===== src/rtl/pla_bist_pkg.sv =====
// ============================================================================
// Module  : pla_bist_pkg
// Purpose : Shared types, default constants and MISR step for the PLA sweeper.
// Revision: 1.0 - initial release
// ============================================================================
`default_nettype none

package pla_bist_pkg;

    typedef enum logic [2:0] {
        IDLE   = 3'd0,
        SETTLE = 3'd1,
        SAMPLE = 3'd2,
        HOLD   = 3'd3,
        DONE   = 3'd4
    } state_t;

    localparam logic [7:0] c_default_poly = 8'hB8;
    localparam logic [7:0] c_default_seed = 8'hFF;

    // Galois MISR step for any width up to 32; bits above width are masked off.
    function automatic logic [31:0] misr_step(
        input logic [31:0] sig,
        input logic [31:0] z,
        input logic [31:0] poly,
        input int unsigned width
    );
        logic [31:0] mask;
        logic [31:0] nxt;
        logic        msb;
        mask = (width >= 32) ? 32'hFFFF_FFFF : ((32'd1 << width) - 32'd1);
        msb  = |(sig & (32'd1 << (width - 1)));
        nxt  = (sig << 1) ^ (msb ? poly : 32'd0) ^ z;
        return nxt & mask;
    endfunction

endpackage

`default_nettype wire


===== src/rtl/pla_misr.sv =====
// ============================================================================
// Module  : pla_misr
// Purpose : N_OUT-wide multiple-input signature register with seed load.
// Revision: 1.0 - initial release
// ============================================================================
`default_nettype none

module pla_misr
    import pla_bist_pkg::*;
#(
    parameter int unsigned          N_OUT     = 8,
    parameter logic [N_OUT-1:0]     MISR_POLY = c_default_poly,
    parameter logic [N_OUT-1:0]     MISR_SEED = c_default_seed
) (
    input  logic             clk,
    input  logic             rst_n,
    input  logic             load_seed,
    input  logic             enable,
    input  logic [N_OUT-1:0] z,
    output logic [N_OUT-1:0] sig
);

    logic [N_OUT-1:0] r_sig;

    // Seed load wins over compaction so an abort during SAMPLE leaves the seed.
    always_ff @(posedge clk or negedge rst_n) begin
        if (!rst_n) begin
            r_sig <= MISR_SEED;
        end else if (load_seed) begin
            r_sig <= MISR_SEED;
        end else if (enable) begin
            r_sig <= N_OUT'(misr_step(32'(r_sig), 32'(z), 32'(MISR_POLY), N_OUT));
        end
    end

    assign sig = r_sig;

endmodule

`default_nettype wire


===== src/rtl/pla_bist_sweeper.sv =====
// ============================================================================
// Module  : pla_bist_sweeper
// Purpose : Exhaustive input sweep of a combinational PLA with MISR readback.
// Revision: 1.0 - initial release
// ============================================================================
`default_nettype none

module pla_bist_sweeper
    import pla_bist_pkg::*;
#(
    parameter int unsigned       N_IN          = 8,
    parameter int unsigned       N_OUT         = 8,
    parameter int unsigned       SETTLE_CYCLES = 1,
    parameter logic [N_OUT-1:0]  MISR_POLY     = c_default_poly,
    parameter logic [N_OUT-1:0]  MISR_SEED     = c_default_seed,
    parameter logic [N_OUT-1:0]  EXPECTED_SIG  = 8'h00
) (
    input  logic             clk,
    input  logic             rst_n,
    input  logic             start,
    input  logic             abort,
    output logic [N_IN-1:0]  x,
    input  logic [N_OUT-1:0] z,
    output logic             obs_valid,
    input  logic             obs_ready,
    output logic [N_IN-1:0]  obs_vec,
    output logic [N_OUT-1:0] obs_resp,
    output logic             busy,
    output logic             done,
    output logic             pass,
    output logic [N_OUT-1:0] signature
);

    localparam logic [3:0]    c_settle      = 4'(SETTLE_CYCLES);
    localparam logic [N_IN:0] c_last_vec    = {1'b0, {N_IN{1'b1}}};
    localparam state_t        c_first_state = (SETTLE_CYCLES == 0) ? SAMPLE : SETTLE;

    state_t           r_state;
    logic [N_IN:0]    r_vec;
    logic [3:0]       r_cnt;
    logic [N_IN-1:0]  r_x;
    logic             r_obs_valid;
    logic [N_IN-1:0]  r_obs_vec;
    logic [N_OUT-1:0] r_obs_resp;
    logic             r_busy;
    logic             r_done;
    logic             r_pass;

    logic             w_start_ok;
    logic             w_load_seed;
    logic             w_misr_en;
    logic [N_OUT-1:0] w_sig;

    assign w_start_ok  = start && ((r_state == IDLE) || (r_state == DONE));
    assign w_load_seed = abort || w_start_ok;
    assign w_misr_en   = (r_state == SAMPLE);

    pla_misr #(
        .N_OUT     (N_OUT),
        .MISR_POLY (MISR_POLY),
        .MISR_SEED (MISR_SEED)
    ) u_misr (
        .clk       (clk),
        .rst_n     (rst_n),
        .load_seed (w_load_seed),
        .enable    (w_misr_en),
        .z         (z),
        .sig       (w_sig)
    );

    always_ff @(posedge clk or negedge rst_n) begin
        if (!rst_n) begin
            r_state     <= IDLE;
            r_vec       <= '0;
            r_cnt       <= '0;
            r_x         <= '0;
            r_obs_valid <= 1'b0;
            r_obs_vec   <= '0;
            r_obs_resp  <= '0;
            r_busy      <= 1'b0;
            r_done      <= 1'b0;
            r_pass      <= 1'b0;
        end else if (abort) begin
            r_state     <= IDLE;
            r_vec       <= '0;
            r_cnt       <= '0;
            r_x         <= '0;
            r_obs_valid <= 1'b0;
            r_busy      <= 1'b0;
            r_done      <= 1'b0;
            r_pass      <= 1'b0;
        end else begin
            case (r_state)
                IDLE, DONE: begin
                    if (start) begin
                        r_state <= c_first_state;
                        r_vec   <= '0;
                        r_x     <= '0;
                        r_cnt   <= c_settle;
                        r_busy  <= 1'b1;
                        r_done  <= 1'b0;
                        r_pass  <= 1'b0;
                    end
                end
                SETTLE: begin
                    // Counter is loaded with SETTLE_CYCLES, so SETTLE lasts exactly that many cycles.
                    if (r_cnt <= 4'd1) begin
                        r_state <= SAMPLE;
                    end else begin
                        r_cnt <= r_cnt - 4'd1;
                    end
                end
                SAMPLE: begin
                    r_obs_resp  <= z;
                    r_obs_vec   <= r_vec[N_IN-1:0];
                    r_obs_valid <= 1'b1;
                    r_state     <= HOLD;
                end
                HOLD: begin
                    if (r_obs_valid && obs_ready) begin
                        r_obs_valid <= 1'b0;
                        if (r_vec == c_last_vec) begin
                            r_state <= DONE;
                            r_busy  <= 1'b0;
                            r_done  <= 1'b1;
                            r_pass  <= (w_sig == EXPECTED_SIG);
                        end else begin
                            r_vec   <= r_vec + (N_IN+1)'(1);
                            r_x     <= r_vec[N_IN-1:0] + N_IN'(1);
                            r_cnt   <= c_settle;
                            r_state <= c_first_state;
                        end
                    end
                end
                default: begin
                    r_state <= IDLE;
                    r_busy  <= 1'b0;
                end
            endcase
        end
    end

    assign x         = r_x;
    assign obs_valid = r_obs_valid;
    assign obs_vec   = r_obs_vec;
    assign obs_resp  = r_obs_resp;
    assign busy      = r_busy;
    assign done      = r_done;
    assign pass      = r_pass;
    assign signature = w_sig;

endmodule

`default_nettype wire

===== config.mk =====
export PLATFORM = asap7
export DESIGN_NAME = pla_bist_sweeper
export DESIGN_NICKNAME = d
export VERILOG_FILES = /design/src/rtl/pla_bist_pkg.sv /design/src/rtl/pla_misr.sv /design/src/rtl/pla_bist_sweeper.sv
export SDC_FILE = /design/constraint.sdc
export NUM_CORES = 1
export LEC_CHECK = 0
export CELL_PAD_IN_SITES_DETAIL_PLACEMENT = 2
export CELL_PAD_IN_SITES_GLOBAL_PLACEMENT = 2
export CORE_MARGIN = 1.5
export CORE_UTILIZATION = 30
export CORNER = BC
export CTS_BUF_LIST = BUFx16f_ASAP7_75t_R
export DETAILED_ROUTE_END_ITERATION = 12
export DONT_BUFFER_PORTS = 1
export PLACE_DENSITY_LB_ADDON = 0.1
export SYNTH_ARGS = -nofsm -noshare
export SYNTH_HDL_FRONTEND = slang
export SYNTH_SLANG_ARGS = --single-unit

===== constraint.sdc =====
# times in ps, capacitances in fF
create_clock -name clk -period 280 [get_ports clk]
set_input_delay 42 -clock clk [delete_from_list [all_inputs] [get_ports clk]]
set_output_delay 42 -clock clk [all_outputs]
set_load 5 [all_outputs]

==> Yosys cells after proc, flatten, opt, wreduce, memory -nomap -nowiden <==
Index checks and enable logic that the tools add are counted.
{ "totals": {"inputBits": 13, "register_bits": 52, "wordCells": 91} }
{ "classes": {"n_mux": 42, "eq_ne": 12, "bitwise": 3, "add_sub_neg": 3, "reduce_logical": 19, "n_lt_le_gt_ge": 1} }
{ "op_table": {"columns": ["op", "count"], "rows": [
  ["$mux W8", 7],
  ["$mux W9", 4],
  ["$mux W4", 5],
  ["$ne A3 B3 Y1 const B", 6],
  ["$pmux W9 S2", 1],
  ["$pmux W8 S2", 1],
  ["$xor A8 B8 Y8", 2],
  ["$mux W3", 5],
  ["$mux W1", 13],
  ["$pmux W3 S4", 1],
  ["$pmux W4 S3", 1],
  ["$reduce_and A4 Y1", 3],
  ["$add A9 B1 Y9 const B", 1],
  ["$eq A9 B8 Y1 const B", 1],
  ["$add A8 B1 Y8 const B", 1],
  ["$logic_not A8 Y1", 1],
  ["$eq A3 B2 Y1 const B", 2],
  ["$pmux W1 S2", 3],
  ["$reduce_bool A3 Y1", 2],
  ["$reduce_and A5 Y1", 1],
  ["$le A4 B1 Y1 const B", 1],
  ["$reduce_and A2 Y1", 2],
  ["$reduce_bool A4 Y1", 1],
  ["$reduce_or A2 Y1", 2],
  ["11 further kinds", 13]
]} }

==> Depth between registers and ports, before layout <==
Gate-level depths: netlist (run 1).
{ "logic_depth": {"word_depth": 5, "ltp_mapped": 8, "depth_no_buf": 5} }

==> Cells and area by module <==
Synthesis (run 1) repeated with hierarchy kept, for this count alone.
{ "unflattened": {"hier_cells": 283, "hier_area_um2": 38.258} }
{ "by_module_without_submodules": {"columns": ["module", "area_each_um2", "instances", "cells_per_inst"], "rows": [
  ["pla_bist_sweeper", 30.910, 1, 233],
  ["pla_misr", 7.348, 1, 50]
]} }

==> Worst setup path before layout (run 1) <==
Ideal clock, no wire load.
{ "synth_path": {"path_type": "flip-flop to flip-flop", "from": "reg r_vec[1]", "to": "reg r_cnt[1]", "path_slack_ps": 51.6, "setup_ps": 14.8, "arrival_time_ps": 213.6, "n_path_buf": 1, "stages_incl_launch_ff": 7, "path_cell_list": "DFFASRHQNx1 > OR5x1 > OR3x2 > OR4x1 > BUFx6f > NAND3x2 > AO221x2"} }
{ "synth_via": {"elab_chain_cells": 3} }
{ "synth_lines": {"columns": ["item", "line_no", "text"], "rows": [
  ["start, declared", "pla_bist_sweeper.sv:39", "logic [N_IN:0] r_vec;"],
  ["start signal, assigned", "pla_bist_sweeper.sv:128", "r_vec <= r_vec + (N_IN+1)'(1);"],
  ["$eq A9 B8 Y1", "pla_bist_sweeper.sv:122", "if (r_vec == c_last_vec) begin"],
  ["$ne A3 B3 Y1 (no source line)", null, null],
  ["$reduce_and A5 Y1 (no source line)", null, null],
  ["end signal, assigned", "pla_bist_sweeper.sv:99", "r_cnt <= c_settle;"],
  ["end signal, assigned", "pla_bist_sweeper.sv:110", "r_cnt <= r_cnt - 4'd1;"],
  ["end signal, assigned", "pla_bist_sweeper.sv:130", "r_cnt <= c_settle;"],
  ["end, declared", "pla_bist_sweeper.sv:40", "logic [3:0] r_cnt;"]
]} }
Every way passes these cells.
A chain may end at the register's enable or synchronous reset.

==> Worst setup path after layout (run 1) <==
{ "layout_path": {"from": "reg r_vec[3]", "to": "reg r_vec[0]"} }
{ "layout_via": {"elab_chain_cells": 3} }
{ "layout_lines": {"columns": ["item", "line_no"], "rows": [
  ["$eq A9 B8 Y1", "pla_bist_sweeper.sv:122"],
  ["$ne A3 B3 Y1 (no source line)", null],
  ["$reduce_and A4 Y1 (no source line)", null]
]} }
Every way passes these cells.

==> flow_metrics.tcl, run 1 <==
set metrics [dict create \
    finalNetCount 317 \
    cts_tree "built" \
    drtAntennaViolNets 0 \
    worstPathRequired_ps 297 \
    drive_gt1_frac 0.221 \
    synth_area_leaders "DFFASRHQNx1 (45%), INVx1 (5.6%), AO21x1 (5.1%)" \
    cts_buffer_depth 2 \
    cp.arrival_ps 260 \
    io-pin-count 49 \
    fmax_mhz 4120 \
    drt-pass1-iter-count 4 \
    rsz0062_at_grt "false" \
    die_y_um 14.2 \
    cts-resized-gates 0 \
    crit_fanout 8 \
    root_buffer "BUFx16f" \
    tightest_slew_ps 154 \
    grt-ovfl-total 0 \
    crit_chain "OR5x1 -> OR3x2 -> OR4x1 -> BUFx3 -> AND4x1 -> AOI21x1" \
    die_area_um2 201 \
    finalSetupViolations 0 \
    switching_share 0.409 \
    cts.clk_slew.worst_paths_ps 10 \
    ir_drop_uv 10300 \
    p_int_uw 734 \
    ys_ff_latch 44 \
    synthCells 269 \
    num_vias 2520 \
    h-tree-depth 2 \
    track_usage 0.0513 \
    drv_slew 0 \
    grt_max_degree 45 \
    run_status "finished clean" \
    ys_seq_area_frac 0.446 \
    synth_area_um2 37.4 \
    r2r_slack_ps 37 \
    initial_utilization 0.312 \
    stdcell_count 383 \
    clkPwrFrac 0.207 \
    ctsHoldBuffers 1 \
    skew_ps 2.65 \
    period_share 0.867 \
    crit_path_end_kind "flop" \
    rows 40 \
    ys.warnings.count 1 \
    period_needed_ps 243 \
    wl_um 834 \
    numPortBuffers 0 \
    place.gp.congestion 0.528 \
    relSlewSlack 0.518 \
    p_sw_uw 508 \
    grt_pass1_vias 2369 \
    cp_top_family "simple AND/OR/NAND/NOR gates" \
    antenna_cells 0 \
    p_leak_uw 0.0204 \
    cpMaxStageDelayCell "DFFASRHQNx1" \
    cts_buffers 5 \
    pwr-share-seq 0.311 \
    setup-tns-final_ps 0 \
    post_synth_num_cell_types 34 \
    postSynthAreaPerCell_um2 0.139 \
    routedWlPerCell_um 2.18 \
    synthToLayoutAreaGrowth_pct 12.5 \
    critPathKind "flop to flop" \
    coreArea_um2 120 \
    postCtsSetupBuffers 0 \
    hpwlAfterDp_um 636 \
    synth_top_area_cell "DFFASRHQNx1" \
    die_w_um 14.2 \
    critPathMaxStageDelay_ps 54 \
    clock-sinks 44 \
    maxCapViolCount 0 \
    cp-start-kind "flop" \
    combPwrFrac 0.482 \
    dr.first_iter.drc_count 71 \
    place_inst 376 \
    synth_top_area_share 0.446 \
    holdWs_ps 3.37 \
    hold_viol_final 0 \
    final_util 0.350 \
    powerDensity_mw_per_mm2 29500 \
    synthFlopType "DFFASRHQNx1" \
    routed_via_density 6.58 \
    critPathBufInv 1 \
    insertion_delay_ps 33 \
    grt_pass1_wl_um 1280 \
    hp-class "input pin to flop" \
    drc 0 \
    async_reset_ff_frac 1.00 \
]
[logic make-up (layout without fill, tap and decap cells)]
kind of cell              Yosys count  in the layout  share of synthesized area
AOI/OAI and AO/OA                  70             70                      0.211
xor gates and xnor gates           11             11                     0.0471
buffers and inverters              70             61                      0.104
DFF                                44             44                      0.446
other                               1             44                    0.00117
and+or+nand+nor                    73             73                      0.190
[placed cells by master (no fill, tap or decap)]
master        n
AOI21x1       5
NAND3x2       1
AND2x2       11
AO31x2        1
OAI22x1       6
XNOR2x2       8
BUFx2         1
NAND2x2       1
INVx1        48
OR3x1         6
AND3x2        1
BUFx16f       5
AO21x1       22
OA21x2       16
OR3x2         1
AO221x2       2
BUFx3         6
OR2x2         3
DFFASRHQNx1  44
INVx3         1
OR4x2         1
AND5x1        3
NOR2x1        5
OA211x2       5
OR5x1         3
NAND3x1       1
AND3x1       17
TIEHIx1      44
AND4x1        9
AO221x1       8
XOR2x2        3
NAND2x1       7
OR4x1         3
OAI21x1       5
[worst paths after layout]
check / startpoint / depth (start not counted) / to
min reg2reg: r_vec[8]$_DFFE_PN0P_ / 1 / r_vec[8]$_DFFE_PN0P_
min in group asynchronous: rst_n / 1 / obs_vec[4]$_DFFE_PN0P_
max: r_vec[3]$_DFFE_PN0P_ / 6 / r_vec[0]$_DFFE_PN0P_
min: abort / 1 / obs_valid$_DFFE_PN0P_
max reg2reg: r_vec[3]$_DFFE_PN0P_ / 6 / r_vec[0]$_DFFE_PN0P_
max in group asynchronous: rst_n / 1 / u_misr.sig[3]$_DFFE_PN1P_
[registers in the layout, indices dropped and copies added, names as in the netlist]
signal and cells:
busy 1, done 1, obs_resp 8, obs_valid 1, obs_vec 8, pass 1, r_cnt 4, r_state 3
r_vec 9, u_misr.sig 8
[cells in the mapped netlist (2+ instances only)]
cell type,number
OAI21x1,5
AO21x1,22
NAND2x1,7
AND4x1,9
INVx1,48
OR3x1,6
OR5x1,3
DFFASRHQNx1,44
OR4x1,3
AO221x2,2
AO221x1,8
OAI22x1,6
XNOR2x2,8
AND2x2,11
XOR2x2,3
AOI21x1,5
AND5x1,3
BUFx4f,2
AND3x1,17
BUFx3,3
OA21x2,16
OA211x2,5
BUFx2,16
NOR2x1,5
OR2x2,3
[power by group through the flow]
stage	sequential, uW	combinational, uW	clock [uW]
final	386	598	257
after global routing	391	628	267
after CTS	387	607	260
after detailed placement	391	600	0
after global placement	391	598	0
after floorplan	372	578	0
[cell type report]
class | count | area [um^2]
clock buffer | 5 | 1.60
multi-input combinational | 154 | 16.8
inverter | 48 | 2.10
tap | 80 | 2.33
clock inverter | 1 | 0.0729
sequential | 44 | 16.7
tie | 44 | 1.92
fill | 690 | 78.0
timing repair buffer | 7 | 0.598
[metal layers]
metal / GRT usage / up-vias / wire, um / share of wire
M1: - / 931 / - / -
M2: 0.116 / 1451 / 362 / 0.43
M3: 0.0960 / 105 / 365 / 0.44
M4: 0.0216 / 33 / 66 / 0.079
M5: 0.0178 / 0 / 40 / 0.048
M6: 0 / 0 / 0 / 0
M7: 0 / - / 0 / 0
[worst register-to-register path, stage by stage, from the launching register on]
cell         delay (ps)
DFFASRHQNx1          54
OR5x1                47
OR3x2                33
OR4x1                43
BUFx3                26
AND4x1               17
AOI21x1               9
[through the flow]
| stage | setup WS, ps | total power [uW] | area (um^2) |
|---|---|---|---|
| final | 37.1 | 1240 | 42.1 |
| after detailed placement | 38.7 | 990 | 40.4 |
| after CTS | 37.1 | 1250 | 42.1 |
| after global routing | 28.7 | 1290 | 42.1 |
| after global placement | 40.7 | 989 | 40.4 |
| after floorplan | 51.6 | 950 | 39.3 |
Note: power is estimated with default switching activity, not from simulation.
==> run 2: changes to the inputs <==
--- a/config.mk
+++ b/config.mk
@@ -13,6 +13,7 @@
 export CTS_BUF_LIST = BUFx16f_ASAP7_75t_R
 export DETAILED_ROUTE_END_ITERATION = 12
 export DONT_BUFFER_PORTS = 1
+export MAX_ROUTING_LAYER = M5
 export PLACE_DENSITY_LB_ADDON = 0.1
 export SYNTH_ARGS = -nofsm -noshare
 export SYNTH_HDL_FRONTEND = slang
==> run 2 against run 1 <==
  * Sequential power barely moved
  * Count of clock-buffer cells in the layout stayed put
  * Sequential cell count is the same
  * Via count up 0.36%
  * Final area increased by 0.45%
  * Total power increased by 0.48%
  * Worst hold slack worse by 0.25 ps
  * Combinational power hardly changed
  * Maximum frequency is 0.27% lower
  * Global-route usage up 1.8 points
==> flow_metrics.tcl, run 2 (synthesis gave the netlist of run 1 again) <==
set metrics [dict create \
    run_status "finished clean" \
    final_area_um2 42.3 \
    skew_ps 2.39 \
    die_area_um2 201 \
    cpMaxStageDelayCell "DFFASRHQNx1" \
    r2r_slack_ps 36 \
    cp-start-kind "flop" \
    timing.rr.start "r_vec[0]$_DFFE_PN0P_" \
    place_area_um2 40.4 \
    wl_um 851 \
    dr.first_iter.drc_count 89 \
    tightest_slew_ps 155 \
    cp_top_family "simple AND/OR/NAND/NOR gates" \
    fin_total_pwr_uw 1250 \
    final_common_cell "INVx1" \
    place_inst 377 \
    largest-register "r_vec" \
    drtAntennaViolNets 0 \
    grt-ovfl-total 0 \
    wl_m2_um 358 \
    routedWlPerCell_um 2.20 \
    stdcell_count 386 \
    crit_chain "OR5x1 -> OR3x2 -> OR4x1 -> BUFx3 -> AND4x1 -> OAI22x1" \
    initial_utilization 0.312 \
    cts_buffers 5 \
    grt_pass1_wl_um 1320 \
    pre_cts_slack_ps 39.7 \
    hp-class "input pin to flop" \
    period_share 0.870 \
    setup-tns-final_ps 0 \
    track_usage 0.0688 \
    cts_tree "built" \
    antenna_cells 0 \
    p_leak_uw 0.0206 \
    finalNetCount 318 \
    place.gp.congestion 0.528 \
    cp.arrival_ps 261 \
    mostFrequentLayoutCells "INVx1 (48), DFFASRHQNx1 (44), TIEHIx1 (44)" \
    largest_reg_flops 9 \
    route.m4.wl_um 71 \
    rsz0062_at_grt "false" \
    critPathKind "flop to flop" \
    io-pin-count 49 \
    ir_drop_uv 9600 \
    hpwlAfterDp_um 643 \
    num_vias 2529 \
    grt_max_degree 45 \
    coreArea_um2 120 \
    finalSetupViolations 0 \
    crit_path_end_kind "flop" \
    h-tree-depth 2 \
    relSlewSlack 0.516 \
    whs_path_depth 1 \
    rows 40 \
    worstPathRequired_ps 297 \
    crit_fanout 8 \
    drc 0 \
    hold_viol_final 0 \
    drive_gt1_frac 0.229 \
    r2r_cells 6 \
    root_buffer "BUFx16f" \
    r2r-end "r_vec[3]$_DFFE_PN0P_" \
    period_needed_ps 244 \
    die_w_um 14.2 \
    numPortBuffers 0 \
    insertion_delay_ps 33 \
    maxCapViolCount 0 \
    clock-sinks 44 \
    critPathMaxStageDelay_ps 53 \
    cts-resized-gates 0 \
    routed_via_density 6.55 \
    critPathBufInv 1 \
    grt_pass1_vias 2500 \
    finalWorstSetupSlack_ps 36.5 \
    whs_endpoint "obs_valid$_DFFE_PN0P_" \
    powerDensity_mw_per_mm2 29500 \
    hp-start "abort" \
    fmax_mhz 4110 \
    fillCellCount 690 \
    synthToLayoutAreaGrowth_pct 13.0 \
    wl_m3_um 380 \
    dr.max_layer_used "M5" \
    cts_buffer_depth 2 \
    drv_slew 0 \
    drt-pass1-iter-count 3 \
    die_y_um 14.2 \
    cts.clk_slew.worst_paths_ps 10 \
]
==> run 2: cell types whose count changed in the layout (fill, tap and decap cells not counted), sizes merged <==
cell / previous run / this run
BUF: 12 / 13
INV: 49 / 51
==> run 2: what timing repair did <==
| item | in CTS | in global routing |
|---|---|---|
| hold buffers | 1 | 0 |
| setup buffers | 0 | 0 |
| hold endpoints to repair | 44 | 0 |
==> run 2: report_power, final <==
group / internal [uW] / switching (uW)
logic: 247 / 351
registers: 322 / 64.2
clock network: 166 / 97.1
total: 736 / 512
==> run 2: stage by stage <==
stage	hold slack, ps	util
2_1_floorplan	16.2	-
3_3_place_gp	26.4	0.337
3_5_place_dp	26.2	0.337
4_1_cts	2.80	0.352
5_1_grt	1.80	0.352
6_report	3.12	0.352
==> run 2: final cells by class <==
class                   instances  area, um^2  share of cell area
clock buffers                   5        1.60              0.0379
clock inverters                 3       0.175             0.00414
inverters                      48        2.10              0.0496
multi-input cells             154        16.8               0.397
flip-flops and latches         44        16.7               0.394
well taps                      80        2.33              0.0552
tie cells                      44        1.92              0.0455
repair buffers                  8       0.685              0.0162
==> run 2: worst max-delay path by stage <==
stage                                start                   end  cells past startpoint
floorplan             r_vec[1]$_DFFE_PN0P_  r_cnt[1]$_DFFE_PN0P_                      6
global placement      r_vec[0]$_DFFE_PN0P_  r_vec[3]$_DFFE_PN0P_                      6
detailed placement  r_state[2]$_DFFE_PN0P_  r_vec[3]$_DFFE_PN0P_                      6
CTS                 r_state[2]$_DFFE_PN0P_  r_vec[3]$_DFFE_PN0P_                      6
global route        r_state[2]$_DFFE_PN0P_  r_vec[3]$_DFFE_PN0P_                      6
finish                r_vec[0]$_DFFE_PN0P_  r_vec[3]$_DFFE_PN0P_                      6
==> run 2: per-layer routing <==
layer | vias to the layer above | GRT usage
M7 | - | -
M6 | 0 | -
M5 | 0 | 0.0172
M4 | 32 | 0.0210
M3 | 102 | 0.101
M2 | 1460 | 0.119
M1 | 935 | -
==> run 3: changes to the inputs <==
==> constraint.sdc (replaced) <==
# times in ps, capacitances in fF
create_clock -name clk -period 260 [get_ports clk]
set_input_delay 39 -clock clk [delete_from_list [all_inputs] [get_ports clk]]
set_output_delay 39 -clock clk [all_outputs]
set_load 5 [all_outputs]
==> run 3 against run 2 <==
  * Clock skew rose by 0.21 ps
  * Sequential share of layout area decreased by 0.32 points
  * Register-to-register slack got worse by 16 ps
  * Maximum frequency rose by 1.6%
  * Sequential power increased by 6.2%
  * Clock power rose by 8.0%
  * Final area grew 0.83%
  * Combinational power is 12% higher
  * Count of clock-buffer cells in the layout unchanged
  * Via count grew 0.32%
  * Critical endpoint unchanged
  * Highest routed layer unchanged
==> flow_metrics.tcl, run 3 (synthesis gave the netlist of run 1 again) <==
set metrics [dict create \
    run_status "finished clean" \
    fmax_mhz 4170 \
    cts.clk_slew.worst_paths_ps 10 \
    wl_um 886 \
    rsz0062_at_grt "false" \
    place.gp.congestion 0.537 \
    grt_pass1_wl_um 1360 \
    coreArea_um2 120 \
    root_buffer "BUFx16f" \
    drive_gt1_frac 0.239 \
    io-pin-count 49 \
    setup-tns-final_ps 0 \
    routed_via_density 6.51 \
    critPathKind "flop to flop" \
    multi_input_area_um2 16.8 \
    hold_viol_final 0 \
    num_vias 2537 \
    track_usage 0.0713 \
    cts-resized-gates 0 \
    die_area_um2 201 \
    final_common_cell "INVx1" \
    stdcell_count 390 \
    die_w_um 14.2 \
    drv_slew 0 \
    dr.first_iter.drc_count 60 \
    largest-register "r_vec" \
    numPortBuffers 0 \
    grt_pass1_vias 2512 \
    place_area_um2 40.7 \
    finalSetupViolations 0 \
    regArea_um2 16.7 \
    place_inst 380 \
    cp.arrival_ps 257 \
    maxCapViolCount 0 \
    drtAntennaViolNets 0 \
    final_area_um2 42.6 \
    cpMaxStageDelayCell "DFFASRHQNx1" \
    antenna_cells 0 \
    crit_path_end_kind "flop" \
    clock-sinks 44 \
    crit_fanout 12 \
    drc 0 \
    powerDensity_mw_per_mm2 31900 \
    die_y_um 14.2 \
    h-tree-depth 2 \
    p_leak_uw 0.0210 \
    largest_reg_flops 9 \
    drt-pass1-iter-count 4 \
    period_needed_ps 240 \
    ir_drop_uv 9350 \
    initial_utilization 0.312 \
    worstPathRequired_ps 277 \
    crit_chain "OR4x2 -> OR4x1 -> BUFx3 -> AND4x1 -> OAI22x1" \
    synthToLayoutAreaGrowth_pct 13.9 \
    hp-class "input pin to flop" \
    cts_tree "built" \
    relSlewSlack 0.481 \
    insertion_delay_ps 33 \
    cp-start-kind "flop" \
    cts_buffers 5 \
    grt-ovfl-total 0 \
    fillCellCount 693 \
    hpwlAfterDp_um 664 \
    finalNetCount 322 \
    mostFrequentLayoutCells "INVx1 (48), DFFASRHQNx1 (44), TIEHIx1 (44)" \
    period_share 0.922 \
    rows 40 \
    tightest_slew_ps 166 \
    grt_max_degree 45 \
    cts_buffer_depth 2 \
    skew_ps 2.60 \
    routedWlPerCell_um 2.27 \
    critPathMaxStageDelay_ps 70 \
]
## run 3: cell types whose count changed in the layout (fill, tap and decap cells not counted), sizes merged
cell  change
BUF       +4
## run 3: power by group
| part | internal (uW) | switching (uW) |
|---|---|---|
| Clock | 179 | 105 |
| Combinational | 276 | 391 |
| Sequential | 347 | 63.3 |
| Total | 802 | 559 |
## run 3: per-layer routing
layer | global-route usage | wire, um | up-vias
M7 | - | 0 | -
M6 | - | 0 | 0
M4 | 0.0234 | 71 | 32
M1 | - | - | 943
M2 | 0.120 | 372 | 1453
M3 | 0.106 | 399 | 109
M5 | 0.0195 | 43 | 0
## run 3: final cells by class
| type | count | share of cell area |
|---|---|---|
| clock buffers | 5 | 0.0376 |
| clock inverters | 3 | 0.00444 |
| inverters | 48 | 0.0492 |
| multi-input cells | 154 | 0.394 |
| flip-flops and latches | 44 | 0.391 |
| well taps | 80 | 0.0547 |
| tie cells | 44 | 0.0451 |
| repair buffers | 12 | 0.0239 |
## run 3: per-stage QoR
| stage | hold WS, ps | utilization | setup slack (ps) | power, uW |
|---|---|---|---|---|
| finish | 10.2 | 0.355 | 20.4 | 1360 |
| global route | 9.79 | 0.355 | 14.1 | 1410 |
| CTS | 9.10 | 0.355 | 21.7 | 1380 |
| detailed placement | 23.3 | 0.339 | 23.3 | 1080 |
| global placement | 23.4 | 0.339 | 25.6 | 1080 |
| floorplan | 13.2 | - | 31.6 | 1020 |
## run 3: path summary, 6_finish.rpt
check | start | endpoint | slack, ps | depth (start not counted)
setup / recovery | r_state[0]$_DFFE_PN0P_ | r_vec[3]$_DFFE_PN0P_ | 20 | 5
hold / removal | z[0] | u_misr.sig[0]$_DFFE_PN1P_ | 10 | 1
setup reg to reg | r_state[0]$_DFFE_PN0P_ | r_vec[3]$_DFFE_PN0P_ | 20 | 5
hold reg to reg | r_vec[8]$_DFFE_PN0P_ | r_vec[8]$_DFFE_PN0P_ | 38 | 1
max in group asynchronous | rst_n | u_misr.sig[2]$_DFFE_PN1P_ | 155 | 1
min in group asynchronous | rst_n | obs_vec[4]$_DFFE_PN0P_ | 31 | 1
## run 3: repair_timing
| action | 4_1_cts | 5_1_grt |
|---|---|---|
| hold endpoints to repair | 45 | 0 |
| endpoints found under the setup margin | 0 | 0 |
| setup buffers | 0 | 0 |
| hold buffers | 2 | 0 |
## run 3: critical path, delay by kind of cell (launching register included)
family          cells  cell delay [ps]
compound gates      1                9
simple gates        3              117
flops               1               70
buf+inv             1               26
